### src/rtl/zapper_shot_sequencer_if.sv
// Pin-side bundle between the zapper I/O, the video timing and the shot sequencer.
// The sequencer takes the slave side; whoever drives frames and pins takes the master side.
interface zapper_shot_sequencer_if;
    logic       frame_start;
    logic       active;
    logic       trigger_raw;
    logic       detect_raw;
    logic       game_active;
    logic       reload;
    logic [1:0] flash_mode;
    logic       shot_fired;
    logic       hit;
    logic       miss;
    logic [2:0] bullets_left;
    logic       out_of_ammo;
    logic       busy;

    modport master (
        output frame_start, active, trigger_raw, detect_raw, game_active, reload,
        input  flash_mode, shot_fired, hit, miss, bullets_left, out_of_ammo, busy
    );

    modport slave (
        input  frame_start, active, trigger_raw, detect_raw, game_active, reload,
        output flash_mode, shot_fired, hit, miss, bullets_left, out_of_ammo, busy
    );
endinterface

### src/rtl/zapper_shot_sequencer.sv
// Light-gun shot sequencer: black frame(s), target flash frame(s), detect integration,
// hit/miss scoring and ammunition tracking, all stepped on frame boundaries.
module zapper_shot_sequencer #(
    parameter int BLACK_FRAMES  = 1,
    parameter int TARGET_FRAMES = 1,
    parameter int DETECT_MIN    = 16,
    parameter int MAX_BULLETS   = 7,
    parameter int CNT_W         = 16
) (
    input  logic                    clk,
    input  logic                    screen_reset,
    zapper_shot_sequencer_if.slave  bus
);
    typedef enum logic [1:0] {
        IDLE   = 2'd0,
        BLACK  = 2'd1,
        TARGET = 2'd2,
        HOLD   = 2'd3
    } state_t;

    localparam logic [3:0]       BLACK_LAST  = 4'(BLACK_FRAMES - 1);
    localparam logic [3:0]       TARGET_LAST = 4'(TARGET_FRAMES - 1);
    localparam logic [2:0]       FULL_LOAD   = 3'(MAX_BULLETS);
    localparam logic [CNT_W-1:0] DET_MIN     = CNT_W'(DETECT_MIN);

    state_t           state, state_nx;
    logic             trig_s1, trig_s, det_s1, det_s;
    logic             trig_prev, cheat;
    logic [3:0]       frame_cnt;
    logic [CNT_W-1:0] integ;
    logic [2:0]       bullets;
    logic             shot_q, hit_q, miss_q;
    logic             fire, score_hit, score_miss, reload_ok, trig_edge, frame_last;

    // NOTE: every output of this block gets a default first so no path leaves a latch.
    always_comb begin
        state_nx   = state;
        fire       = 1'b0;
        score_hit  = 1'b0;
        score_miss = 1'b0;
        trig_edge  = trig_s & ~trig_prev;
        reload_ok  = (state == IDLE) & bus.reload;
        frame_last = (state == BLACK) ? (frame_cnt == BLACK_LAST) : (frame_cnt == TARGET_LAST);
        case (state)
            IDLE: begin
                // A reload on the same frame_start swallows the edge.
                if (bus.frame_start && trig_edge && bus.game_active &&
                    bullets != 3'd0 && !bus.reload) begin
                    fire     = 1'b1;
                    state_nx = BLACK;
                end
            end
            BLACK: begin
                if (bus.frame_start) begin
                    if (!bus.game_active) state_nx = HOLD;
                    else if (frame_last)  state_nx = TARGET;
                end
            end
            TARGET: begin
                if (bus.frame_start) begin
                    if (!bus.game_active) begin
                        state_nx = HOLD;
                    end else if (frame_last) begin
                        state_nx = HOLD;
                        if (integ >= DET_MIN && !cheat) score_hit  = 1'b1;
                        else                            score_miss = 1'b1;
                    end
                end
            end
            HOLD: begin
                if (bus.frame_start && !trig_s) state_nx = IDLE;
            end
            default: state_nx = IDLE;
        endcase
    end

    // NOTE: all state updates are non-blocking so each flop sees the pre-edge values of the others.
    always_ff @(posedge clk or posedge screen_reset) begin
        if (screen_reset) begin
            state     <= IDLE;
            trig_s1   <= 1'b0;
            trig_s    <= 1'b0;
            det_s1    <= 1'b0;
            det_s     <= 1'b0;
            trig_prev <= 1'b0;
            cheat     <= 1'b0;
            frame_cnt <= '0;
            integ     <= '0;
            bullets   <= FULL_LOAD;
            shot_q    <= 1'b0;
            hit_q     <= 1'b0;
            miss_q    <= 1'b0;
        end else begin
            trig_s1 <= bus.trigger_raw;
            trig_s  <= trig_s1;
            det_s1  <= bus.detect_raw;
            det_s   <= det_s1;
            state   <= state_nx;
            shot_q  <= fire;
            hit_q   <= score_hit;
            miss_q  <= score_miss;

            if (bus.frame_start) trig_prev <= trig_s;

            if (reload_ok)  bullets <= FULL_LOAD;
            else if (fire)  bullets <= bullets - 3'd1;

            if (fire)
                frame_cnt <= '0;
            else if (bus.frame_start && (state == BLACK || state == TARGET))
                frame_cnt <= (state_nx != state) ? 4'd0 : frame_cnt + 4'd1;

            // Light during the black frame means the gun sees a lamp, not the screen.
            if (fire)
                cheat <= 1'b0;
            else if (state == BLACK && bus.active && det_s)
                cheat <= 1'b1;

            if (fire)
                integ <= '0;
            else if (state == TARGET && bus.active && det_s && integ != {CNT_W{1'b1}})
                integ <= integ + 1'b1;
        end
    end

    assign bus.flash_mode   = (state == BLACK)  ? 2'd1 :
                              (state == TARGET) ? 2'd2 : 2'd0;
    assign bus.busy         = (state != IDLE);
    assign bus.shot_fired   = shot_q;
    assign bus.hit          = hit_q;
    assign bus.miss         = miss_q;
    assign bus.bullets_left = bullets;
    assign bus.out_of_ammo  = (bullets == 3'd0);
endmodule

### src/flat_wrapper.sv
// flat-port wrapper written by rule: the top's interface ports become plain ports
module zapper_shot_sequencer_flat 
#(
    parameter int BLACK_FRAMES  = 1,
    parameter int TARGET_FRAMES = 1,
    parameter int DETECT_MIN    = 16,
    parameter int MAX_BULLETS   = 7,
    parameter int CNT_W         = 16
)
  (clk, screen_reset, bus_frame_start, bus_active, bus_trigger_raw, bus_detect_raw, bus_game_active, bus_reload, bus_flash_mode, bus_shot_fired, bus_hit, bus_miss, bus_bullets_left, bus_out_of_ammo, bus_busy);
  zapper_shot_sequencer_if bus_i ();
  input  logic clk;
  input  logic screen_reset;
  input wire logic [$bits(bus_i.frame_start)-1:0] bus_frame_start;
  input wire logic [$bits(bus_i.active)-1:0] bus_active;
  input wire logic [$bits(bus_i.trigger_raw)-1:0] bus_trigger_raw;
  input wire logic [$bits(bus_i.detect_raw)-1:0] bus_detect_raw;
  input wire logic [$bits(bus_i.game_active)-1:0] bus_game_active;
  input wire logic [$bits(bus_i.reload)-1:0] bus_reload;
  output wire logic [$bits(bus_i.flash_mode)-1:0] bus_flash_mode;
  output wire logic [$bits(bus_i.shot_fired)-1:0] bus_shot_fired;
  output wire logic [$bits(bus_i.hit)-1:0] bus_hit;
  output wire logic [$bits(bus_i.miss)-1:0] bus_miss;
  output wire logic [$bits(bus_i.bullets_left)-1:0] bus_bullets_left;
  output wire logic [$bits(bus_i.out_of_ammo)-1:0] bus_out_of_ammo;
  output wire logic [$bits(bus_i.busy)-1:0] bus_busy;
  assign bus_i.frame_start = bus_frame_start;
  assign bus_i.active = bus_active;
  assign bus_i.trigger_raw = bus_trigger_raw;
  assign bus_i.detect_raw = bus_detect_raw;
  assign bus_i.game_active = bus_game_active;
  assign bus_i.reload = bus_reload;
  assign bus_flash_mode = bus_i.flash_mode;
  assign bus_shot_fired = bus_i.shot_fired;
  assign bus_hit = bus_i.hit;
  assign bus_miss = bus_i.miss;
  assign bus_bullets_left = bus_i.bullets_left;
  assign bus_out_of_ammo = bus_i.out_of_ammo;
  assign bus_busy = bus_i.busy;
  zapper_shot_sequencer #(.BLACK_FRAMES(BLACK_FRAMES), .TARGET_FRAMES(TARGET_FRAMES), .DETECT_MIN(DETECT_MIN), .MAX_BULLETS(MAX_BULLETS), .CNT_W(CNT_W)) u_core (.clk(clk), .screen_reset(screen_reset), .bus(bus_i));
endmodule
### config.mk
export PLATFORM = ihp-sg13g2
export DESIGN_NAME = zapper_shot_sequencer_flat
export DESIGN_NICKNAME = d
export VERILOG_FILES = /design/src/rtl/zapper_shot_sequencer_if.sv /design/src/rtl/zapper_shot_sequencer.sv /design/src/flat_wrapper.sv
export SDC_FILE = /design/constraint.sdc
export NUM_CORES = 1
export LEC_CHECK = 0
export BUFFER_PORTS_ARGS = -buffer_cell sg13g2_buf_2
export CORE_MARGIN = 24
export CORE_UTILIZATION = 41
export DETAILED_ROUTE_END_ITERATION = 16
export GPL_ROUTABILITY_DRIVEN = 1
export PLACE_DENSITY_LB_ADDON = 0.25
export SLEW_MARGIN = 20
export SYNTH_ARGS = -nofsm -noshare
export SYNTH_HDL_FRONTEND = slang
export SYNTH_SLANG_ARGS = --single-unit
### constraint.sdc
create_clock -name clk -period 3 [get_ports clk]
set_clock_uncertainty 0.1 [all_clocks]
set_input_delay 0.15 -clock clk [delete_from_list [all_inputs] [get_ports clk]]
set_output_delay 0.15 -clock clk [all_outputs]
set_load 0.1 [all_outputs]
After elaboration in Yosys (flattened, before gate mapping)
Cells that the tools add are included.
- register bits after elaboration: 34
- input bits: 8
- logic and storage cells: 82
- add/sub/neg operators: 3
- magnitude comparators: 1
- eq/ne operators: 5
- multiplexer cells: 32
- bitwise logic cells: 3
- reduce and logical (&&, ||, !) cells: 25
- operator list (kind ; count):
    16-bit 2-to-1 mux ; 2
    2-bit 2-to-1 mux ; 10
    16-bit by 1-bit adder with 16-bit output (second input constant) ; 1
    16-bit by 5-bit >= comparator with 1-bit output (second input constant) ; 1
    16-bit != test (second input constant) ; 1
    1-bit 2-to-1 mux ; 14
    1-bit logical AND ; 12
    4-bit 2-to-1 mux ; 3
    2-bit nonzero test ; 5
    2-bit one-hot mux with 4 select lines ; 1
    3-bit 2-to-1 mux ; 2
    4-bit by 1-bit adder with 4-bit output (second input constant) ; 1
    2-bit == test (second input constant) ; 2
    4-bit zero test ; 1
    1-bit zero test ; 3
    3-bit zero test ; 1
    3-bit nonzero test ; 1
    3-bit by 1-bit subtractor with 3-bit output (second input constant) ; 1
    1-bit AND ; 2
    2-bit by 1-bit == test with 1-bit output (second input constant) ; 1
    2-bit zero test ; 1
    2-bit != test ; 1
    1-bit logical OR ; 1
    1-bit inverter ; 1

Logic depth before layout (Yosys ltp)
Gate-level depths: netlist (run 1).
- depth in word-level cells: 12
- gate-level depth with buffers: 6
- gate-level depth less buffers: 5

Least setup slack after synthesis (run 1)
OpenSTA, ideal clock, no wires.
- path kind: register to register
- start: reg u_core.state[0]
- end: reg u_core.frame_cnt[2]
- arrival: 1.448 ns
- data required time: 2.776 ns
- slack: 1.328 ns
- cell stages (with the launch flop): 6
- clock period less this slack: 1.672 ns
- path through: dfrbpq_1 nor2b_1 o21ai_1 buf_1 or4_1 a21oi_1
- word-level cells in the longest chain between the ends: 8
- ends and longest elaborated chain (element ; RTL line ; RTL):
    start, declared ; zapper_shot_sequencer.sv:26 ; state_t state, state_nx;
    start signal, assigned ; zapper_shot_sequencer.sv:98 ; state <= state_nx;
    2-bit 2-to-1 mux (on tied branches) ; zapper_shot_sequencer.sv:63, zapper_shot_sequencer.sv:56 ;
    2-bit 2-to-1 mux (on tied branches) ; zapper_shot_sequencer.sv:61, zapper_shot_sequencer.sv:55 ;
    2-bit 2-to-1 mux (on tied branches) ; zapper_shot_sequencer.sv:60, zapper_shot_sequencer.sv:54 ;
    2-bit one-hot mux with 4 select lines ; zapper_shot_sequencer.sv:44 ; case (state)
    2-bit != test ; zapper_shot_sequencer.sv:111 ; frame_cnt <= (state_nx != state) ? 4'd0 : frame_cnt + 4'd1;
    4-bit 2-to-1 mux ; zapper_shot_sequencer.sv:111 ;
    4-bit 2-to-1 mux ; zapper_shot_sequencer.sv:110 ; else if (bus.frame_start && (state == BLACK || state == TARGET))
    4-bit 2-to-1 mux ; zapper_shot_sequencer.sv:108 ; if (fire)
    end signal, assigned ; zapper_shot_sequencer.sv:111 ;
    end, declared ; zapper_shot_sequencer.sv:29 ; logic [3:0] frame_cnt;
Several ways; a longest one is shown, not always the timed one. The select of a mux whose other input is x is not followed.
A chain may end at the register's enable or synchronous reset.

Worst setup path in the final report (run 1)
- start: in bus_reload
- end: reg u_core.bullets[2], in the netlist u_core.bus.bullets_left[2]
- word-level cells in the longest chain between the ends: 5
- ends and longest elaborated chain (element ; RTL line ; RTL):
    start, declared ; flat_wrapper.sv:19 ; input wire logic [$bits(bus_i.reload)-1:0] bus_reload;
    1-bit zero test ; zapper_shot_sequencer.sv:48 ; bullets != 3'd0 && !bus.reload) begin
    1-bit logical AND ; zapper_shot_sequencer.sv:48 ;
    1-bit 2-to-1 mux ; zapper_shot_sequencer.sv:47 ; if (bus.frame_start && trig_edge && bus.game_active &&
    1-bit 2-to-1 mux ; zapper_shot_sequencer.sv:44 ;
    2-bit nonzero test (no source line) ; n/a ;
    end signal, assigned ; zapper_shot_sequencer.sv:106 ; else if (fire) bullets <= bullets - 3'd1;
    end, declared ; zapper_shot_sequencer.sv:31 ; logic [2:0] bullets;
Several ways; a longest one is shown, not always the timed one.

==> results of run 1 <==
## power breakdown
part / internal, W / switching, W
registers: 0.000740 / 0.0000690
logic: 0.0000968 / 0.000205
clock network: 0.000116 / 0.000110
total: 0.000952 / 0.000384
## worst paths after layout
check	start	endpoint	cells past startpoint
min in group asynchronous	screen_reset	u_core.det_s1	2
min	bus_frame_start	u_core.trig_prev	2
min reg2reg	u_core.trig_s1	u_core.trig_s	0
max in group asynchronous	screen_reset	u_core.frame_cnt[1]	4
max reg2reg	u_core.state[0]	u_core.bus.bullets_left[2]	6
max	bus_reload	u_core.bus.bullets_left[2]	8
## registers in the layout, summed over array words and instances, names as in the netlist
name,count
u_core.trig_prev,1
u_core.frame_cnt,4
u_core.det_s1,1
u_core.state,2
u_core.bus.hit,1
u_core.det_s,1
u_core.cheat,1
u_core.bus.shot_fired,1
u_core.bus.miss,1
u_core.trig_s1,1
u_core.integ,16
u_core.trig_s,1
u_core.bus.bullets_left,3
## synth_stat cells
master,instances,area share
buf_2,2,0.0058
or3_1,1,0.0041
nor3_1,6,0.017
nor2b_1,5,0.014
nor4_1,7,0.024
a21oi_1,18,0.052
nand3b_1,5,0.020
nand2b_1,2,0.0058
o21ai_1,13,0.038
a221oi_1,1,0.0046
inv_1,18,0.031
xnor2_1,1,0.0046
or4_1,6,0.028
and4_1,5,0.023
and3_1,2,0.0081
mux2_1,5,0.029
a22oi_1,3,0.010
nand4_1,7,0.024
nor2_1,12,0.028
nor4_2,1,0.0069
buf_1,2,0.0046
dfrbpq_1,34,0.53
and2_1,8,0.023
nand3_1,13,0.038
nand2_1,10,0.023
## through the flow
step | power, W | setup WS (ns) | utilization | cell area, µm² | cells
finish | 0.00134 | 1.35 | 0.484 | 3520 | 225
global route | 0.00140 | 1.20 | 0.484 | 3520 | 225
CTS | 0.00134 | 1.44 | 0.482 | 3500 | 224
detailed placement | 0.00111 | 1.45 | 0.455 | 3310 | 207
global placement | 0.00110 | 1.55 | 0.455 | 3310 | 207
floorplan | 0.00103 | 1.33 | - | 3130 | 187
## logic make-up after synthesis
family,after synthesis,share of synthesized area
compound gates,35,0.105
xor+xnor,1,0.00463
buf+inv,22,0.0417
simple gates,90,0.288
mux,5,0.0290
flops,34,0.532
## per-layer routing
layer	global-route usage	wire length, µm	share of wire	vias to the layer above
Metal5	0	1	0.00018	-
Metal2	0.117	2820	0.50	673
Metal1	-	-	-	772
Metal3	0.0742	2650	0.47	58
Metal4	0.00128	221	0.039	2
## worst max-delay path: stages
cell and delay, ns:
dlygate4sd3_1 0.36, buf_2 0.10, nor4_1 0.12, nand3_1 0.26, inv_1 0.20, buf_1 0.22, nand3_1 0.14, a22oi_1 0.10
## layout make-up
cell class              count  area (µm²)
fillers                   427        3750
clock buffers               9         131
multi-input cells         131        1340
flip-flops and latches     34        1670
inverters                  18        98.0
repair buffers             27         254
clock inverters             6        32.7
==> flow_summary.ini, run 1 <==
[detailed_routing]
viasPerCell = 6.69
wl_per_cell_um = 25.3
routed_wl_um = 5700
ant_nets = 0
dr_total_vias = 1505
drt_iter0_markers = 64
drc = 0
first_pass_iters = 4

[cts]
cts_hold_buf = 2
cts_made_buffers = 9
cts_root_buffer = buf_4
cts_tree = done
clk_path_buf_depth = 2
h-tree-depth = 3
cts.clk_slew.worst_paths_ns = 0.04
clock_sinks = 34
cts_resized = 0
clkLatencyLatePin_ns = 0.23
cts_setup_buffers = 0

[floorplan]
pin_count = 18
die_w_um = 135
tap_cells = 0
dieArea_mm2 = 0.0183
num_rows = 22
dieHeight_um = 135
coreArea_mm2 = 0.00726
start_util = 0.431

[global_routing]
grt_max_degree = 9
grt-ovfl-total = 0
antenna_found_initial = 0
grt_pass1_vias = 1497
grt_pass1_wl_um = 9320
grt_usage = 0.0468

[final_layout]
drive_gt1_frac = 0.120
num_antenna_cells = 0
mostFrequentLayoutCells = dfrbpq_1 (34), inv_1 (24), a21oi_1 (18)
syn2layout_area_growth_pct = 12.3
layout_commonest_cell = dfrbpq_1
nNetsFinal = 229

[sta]
setup_tns_ns = 0
worstMarginPinSlew_ns = 0.377
fin_crit_sh = 0.552
rsz0062_at_grt = false
hold_ws_ns = 0.0714
setup_viol = 0
slew_viol_final = 0
drv_fanout = 0
clock.fmax_ghz = 0.604
finalHoldViolations = 0
max-slew-margin-rel = 0.850
period_needed_ns = 1.65

[power]
powerDensity_mw_per_mm2 = 380
p_leak_nw = 248
vdd_drop_max_v = 0.00235

[logic_synthesis]
ys_types = 25
syn_inst = 187
ys_seq_area_frac = 0.532
syn_area_per_cell_um2 = 16.8
ys_seq_elements = 34
synth_nets = 195
yosysWarnings = 1
synth_area_mm2 = 0.00313

[worst_setup_path]
cp-start-kind = primary input
crit_path_max_fanout = 8
r2r_slack_ns = 1.45
critPathKind = in2reg
crit_required_ns = 3.00
arrival_ns = 1.66
end_kind = register

[placed_design]
gp_congestion = 0.493
portBuffers = 17
hpwl_um = 4290

[run_status]
status = finished clean

[min_path]
holdCritPathClass = in2reg

[flow_run]
maxCapViolCount = 0
No activity file was read; power rests on OpenSTA's default activity.
==> inputs of run 2 (changes only) <==
- clock period: 3 -> 1.33 ns (I/O delays scaled with it)
==> run 2 against run 1 <==
Net effect: cell area grew 5.9%; combinational power grew 140%; count of clock-buffer cells in the layout is the same; clock power grew 120%; critical path depth shrank 1; routed wire length grew 1.3%; via count grew 4.0%; core utilization grew 2.8 points; register-to-register slack lost 1.4 ns; setup slack lost 1.3 ns.
==> flow_summary.ini, run 2 (synthesis results as in run 1) <==
[run_status]
status = finished clean

[final_layout]
num_antenna_cells = 0
fin_util = 0.513
final-seq-area_mm2 = 0.00167
largest_reg_flops = 16
multi_input_area_mm2 = 0.00137
top_register = u_core.integ
drive_gt1_frac = 0.160
layout_commonest_cell = dfrbpq_1
syn2layout_area_growth_pct = 18.9
nNetsFinal = 247
mostFrequentLayoutCells = dfrbpq_1 (34), inv_1 (23), buf_2 (22)
nFillCells = 421

[flow_run]
maxCapViolCount = 0

[power]
p_total_w = 0.00306
p_sw_w = 0.000878
powerDensity_mw_per_mm2 = 821
power.share.sequential = 0.594
vdd_drop_max_v = 0.00894
combPwrFrac = 0.241
power_frac_clock = 0.165
p_leak_nw = 238
switching_share = 0.287
internal_power_w = 0.00218

[global_routing]
grt_pass1_wl_um = 9320
grt-ovfl-total = 0
antenna_found_initial = 0
grt_max_degree = 9
grt_pass1_vias = 1551
grt_usage = 0.0465

[sta]
clock.fmax_ghz = 0.797
hold_ws_ns = 0.0439
setup_viol = 0
worstMarginPinSlew_ns = 0.265
slew_viol_final = 0
finalHoldViolations = 0
worst_slack_ns = 0.0756
max-slew-margin-rel = 0.894
drv_fanout = 0
fin_crit_sh = 0.943
rsz0062_at_grt = false
period_needed_ns = 1.25
setup_tns_ns = 0

[floorplan]
tap_cells = 0
coreArea_mm2 = 0.00726
num_rows = 22
start_util = 0.431
pin_count = 18
die_w_um = 135
dieArea_mm2 = 0.0183
dieHeight_um = 135

[worst_setup_path]
max_stage_delay_ns = 0.25
crit_path_cell_trace = nand2b_1, buf_1, inv_4, o21ai_1, buf_2, or4_1, a21oi_1
end_kind = register
slowest_stage = dfrbpq_1
crit_required_ns = 1.33
rr_worst_depth = 7
arrival_ns = 1.25
crit_path_max_fanout = 7
cp-start-kind = register
critPathKind = reg2reg

[placed_design]
gp_congestion = 0.487
portBuffers = 17
hpwl_um = 4490
dp_slack_ns = 0.0522

[cts]
clk_path_buf_depth = 2
h-tree-depth = 3
cts.clk_slew.worst_paths_ns = 0.04
cts_tree = done
clock_sinks = 34
cts_made_buffers = 9
clkLatencyLatePin_ns = 0.22
cts_root_buffer = buf_4

[detailed_routing]
dr_total_vias = 1565
drc = 0
ant_nets = 0
drt_iter0_markers = 104
routed_wl_um = 5770
first_pass_iters = 4
viasPerCell = 6.44
wl_per_cell_um = 23.7

[min_path]
holdCritPathClass = in2reg
holdPathStages = 4
## run 2: changes by cell type in the layout (fill, tap and decap cells not counted), moves of 2 or more
cell    change
nor3_1      -2
nor3_2      +2
buf_1      +10
buf_2       +5
## run 2: final cells by class
cell class,instances,area share
timing repair buffer,45,0.114
clock inverter,6,0.00877
clock buffer,9,0.0351
sequential,34,0.447
multi-input combinational,131,0.367
inverter,18,0.0278
## run 2: power by group through the flow
stage | Clock (W) | Combinational, W | Sequential, W
2_1_floorplan | 0 | 0.000526 | 0.00182
3_3_place_gp | 0 | 0.000692 | 0.00182
3_5_place_dp | 0 | 0.000712 | 0.00183
4_1_cts | 0.000522 | 0.000722 | 0.00181
5_1_grt | 0.000567 | 0.000795 | 0.00184
6_report | 0.000505 | 0.000736 | 0.00182
## run 2: worst paths after layout
check / startpoint / endpoint / slack, ns
worst max-delay path: u_core.state[1] / u_core.frame_cnt[3] / 0.08
worst min-delay path: bus_game_active / u_core.bus.miss / 0.04
worst max register to register: u_core.state[1] / u_core.frame_cnt[3] / 0.08
worst min register to register: u_core.trig_s1 / u_core.trig_s / 0.10
max in group asynchronous: screen_reset / u_core.frame_cnt[2] / 0.70
min in group asynchronous: screen_reset / u_core.integ[4] / 0.08
## run 2: metal layers
layer | up-vias | GRT usage | wire (µm)
Metal5 | - | 0 | 0
Metal4 | 0 | 0 | 110
Metal3 | 32 | 0.0760 | 2670
Metal2 | 721 | 0.114 | 2990
Metal1 | 812 | - | -
## run 2: timing repair
| action | in CTS | in global routing |
|---|---|---|
| setup buffers | 0 | 4 |
| hold endpoints to repair | 6 | 0 |
| resized for setup | 0 | 3 |
| hold buffers | 4 | 0 |
| endpoints found under the setup margin | 0 | 14 |
## run 2: critical path: cells and delay by family (launching register included)
kind / cells / cell delay [ns]
AND/OR/NAND/NOR: 2 / 0.31
AO/OA/AOI/OAI: 2 / 0.15
flip-flops: 1 / 0.25
buffers and inverters: 3 / 0.32
## run 2: per-stage QoR
stage	std cells	cell area, µm²
6_report	243	3720
5_1_grt	243	3720
4_1_cts	239	3670
3_5_place_dp	220	3440
3_3_place_gp	220	3440
2_1_floorplan	187	3140
==> inputs of run 3 (changes only) <==
==> constraint.sdc (replaced) <==
create_clock -name clk -period 1.33 [get_ports clk]
set_clock_uncertainty 0.1 [all_clocks]
set_input_delay 0.133 -clock clk [delete_from_list [all_inputs] [get_ports clk]]
set_output_delay 0.133 -clock clk [all_outputs]
set_load 0.1 [all_outputs]
==> run 3 against run 2 <==
Net effect: clock power is essentially flat; cell count shrank 1.6%; global-route usage increased by 0.095 points; power rose by 0.24%; cell area shrank 1.3%; non-clock buffer count fell by 4; sequential power about the same; register-to-register slack about the same; die area is the same; hold slack improved by 0.0065 ns; flip-flop and latch count stayed put; critical path type unchanged.
==> flow_summary.ini, run 3 (synthesis results as in run 1) <==
[worst_setup_path]
arrival_ns = 1.25
crit_required_ns = 1.32
critPathKind = reg2reg
end_kind = register
cp-start-kind = register
crit_path_max_fanout = 7

[run_status]
status = finished clean

[sta]
worstMarginPinSlew_ns = 0.313
worst_slack_ns = 0.0667
finalHoldViolations = 0
hold_ws_ns = 0.0504
fin_crit_sh = 0.950
drv_fanout = 0
period_needed_ns = 1.26
clock.fmax_ghz = 0.792
setup_viol = 0
slew_viol_final = 0
max-slew-margin-rel = 0.875

[cts]
cts_made_buffers = 9
clkLatencyLatePin_ns = 0.23
clk_path_buf_depth = 2
cts_tree = done
h-tree-depth = 3
clock_sinks = 34
cts.clk_slew.worst_paths_ns = 0.04
cts_root_buffer = buf_4

[power]
p_total_w = 0.00306
vdd_drop_max_v = 0.00737
powerDensity_mw_per_mm2 = 833
p_leak_nw = 236

[placed_design]
dp_slack_ns = 0.0570
portBuffers = 17
hpwl_um = 4450
gp_congestion = 0.487
placed_area_mm2 = 0.00343

[detailed_routing]
drt_iter0_markers = 93
ant_nets = 0
drc = 0
routed_wl_um = 5760
metal3RoutedLength_um = 2660
dr_total_vias = 1558
wl_per_cell_um = 24.1
metal2_length_um = 2900
wl_metal4_um = 208
first_pass_iters = 4
viasPerCell = 6.52

[final_layout]
layout_commonest_cell = dfrbpq_1
mostFrequentLayoutCells = dfrbpq_1 (33), buf_2 (23), inv_1 (22)
nNetsFinal = 243
fin_util = 0.506
top_register = u_core.integ
largest_reg_flops = 16
syn2layout_area_growth_pct = 17.3
finalInstanceArea_mm2 = 0.00368
drive_gt1_frac = 0.172
num_antenna_cells = 0

[global_routing]
grt_usage = 0.0475
grt-ovfl-total = 0
grt_max_degree = 9
grt_pass1_wl_um = 9380
grt_pass1_vias = 1568
antenna_found_initial = 0

[floorplan]
dieHeight_um = 135
tap_cells = 0
coreArea_mm2 = 0.00726
pin_count = 18
start_util = 0.431
dieArea_mm2 = 0.0183
die_w_um = 135
num_rows = 22

[flow_run]
maxCapViolCount = 0

[min_path]
holdCritPathClass = in2reg
-- run 3: changes by cell type in the layout (fill, tap and decap cells not counted), sizes merged --
cell and change:
buf -3, dlygate4sd3 -1
-- run 3: cell type report --
type	count	area (µm²)
Fill cell	442	3590
Sequential cell	34	1670
Multi-Input combinational cell	131	1360
Inverter	18	105
Clock inverter	6	32.7
Timing Repair Buffer	41	381
Clock buffer	9	131
-- run 3: timing repair --
item	4_1_cts	5_1_grt
hold buffers	3	0
setup buffers	0	1
endpoints found under the hold margin	5	0
gates resized for setup	0	5
endpoints found under the setup margin	0	18
-- run 3: critical path: stages (launching register included) --
cell and delay [ns]:
dfrbpq_1 0.22, nand4_1 0.19, nor4_2 0.32, nand3_1 0.16, a221oi_1 0.14
-- run 3: final timing paths --
check,depth (start not counted),startpoint,slack (ns),to
setup / recovery,4,u_core.integ[2],0.07,u_core.integ[11]
hold / removal,2,bus_frame_start,0.05,u_core.trig_prev
setup reg to reg,4,u_core.integ[2],0.07,u_core.integ[11]
hold reg to reg,0,u_core.trig_s1,0.10,u_core.trig_s
max in group asynchronous,4,screen_reset,0.67,u_core.frame_cnt[3]
min in group asynchronous,2,screen_reset,0.11,u_core.integ[3]
-- run 3: report_power, final --
group	switching [W]	total (W)	internal, W
Clock	0.000246	0.000507	0.000261
Combinational	0.000487	0.000740	0.000253
Sequential	0.000145	0.00182	0.00167
Total	0.000878	0.00306	0.00219
-- run 3: metrics by stage --
stage,TNS (ns),std cells
6_report,0,239
5_1_grt,-0.00769,239
4_1_cts,0,238
3_5_place_dp,0,220
3_3_place_gp,0,220
2_1_floorplan,0,187
-- run 3: metal layers --
metal,vias to the layer above,share of wire,GRT usage
Metal5,-,0,0
Metal4,0,0.036,0
Metal1,805,-,-
Metal2,705,0.50,0.122
Metal3,48,0.46,0.0736
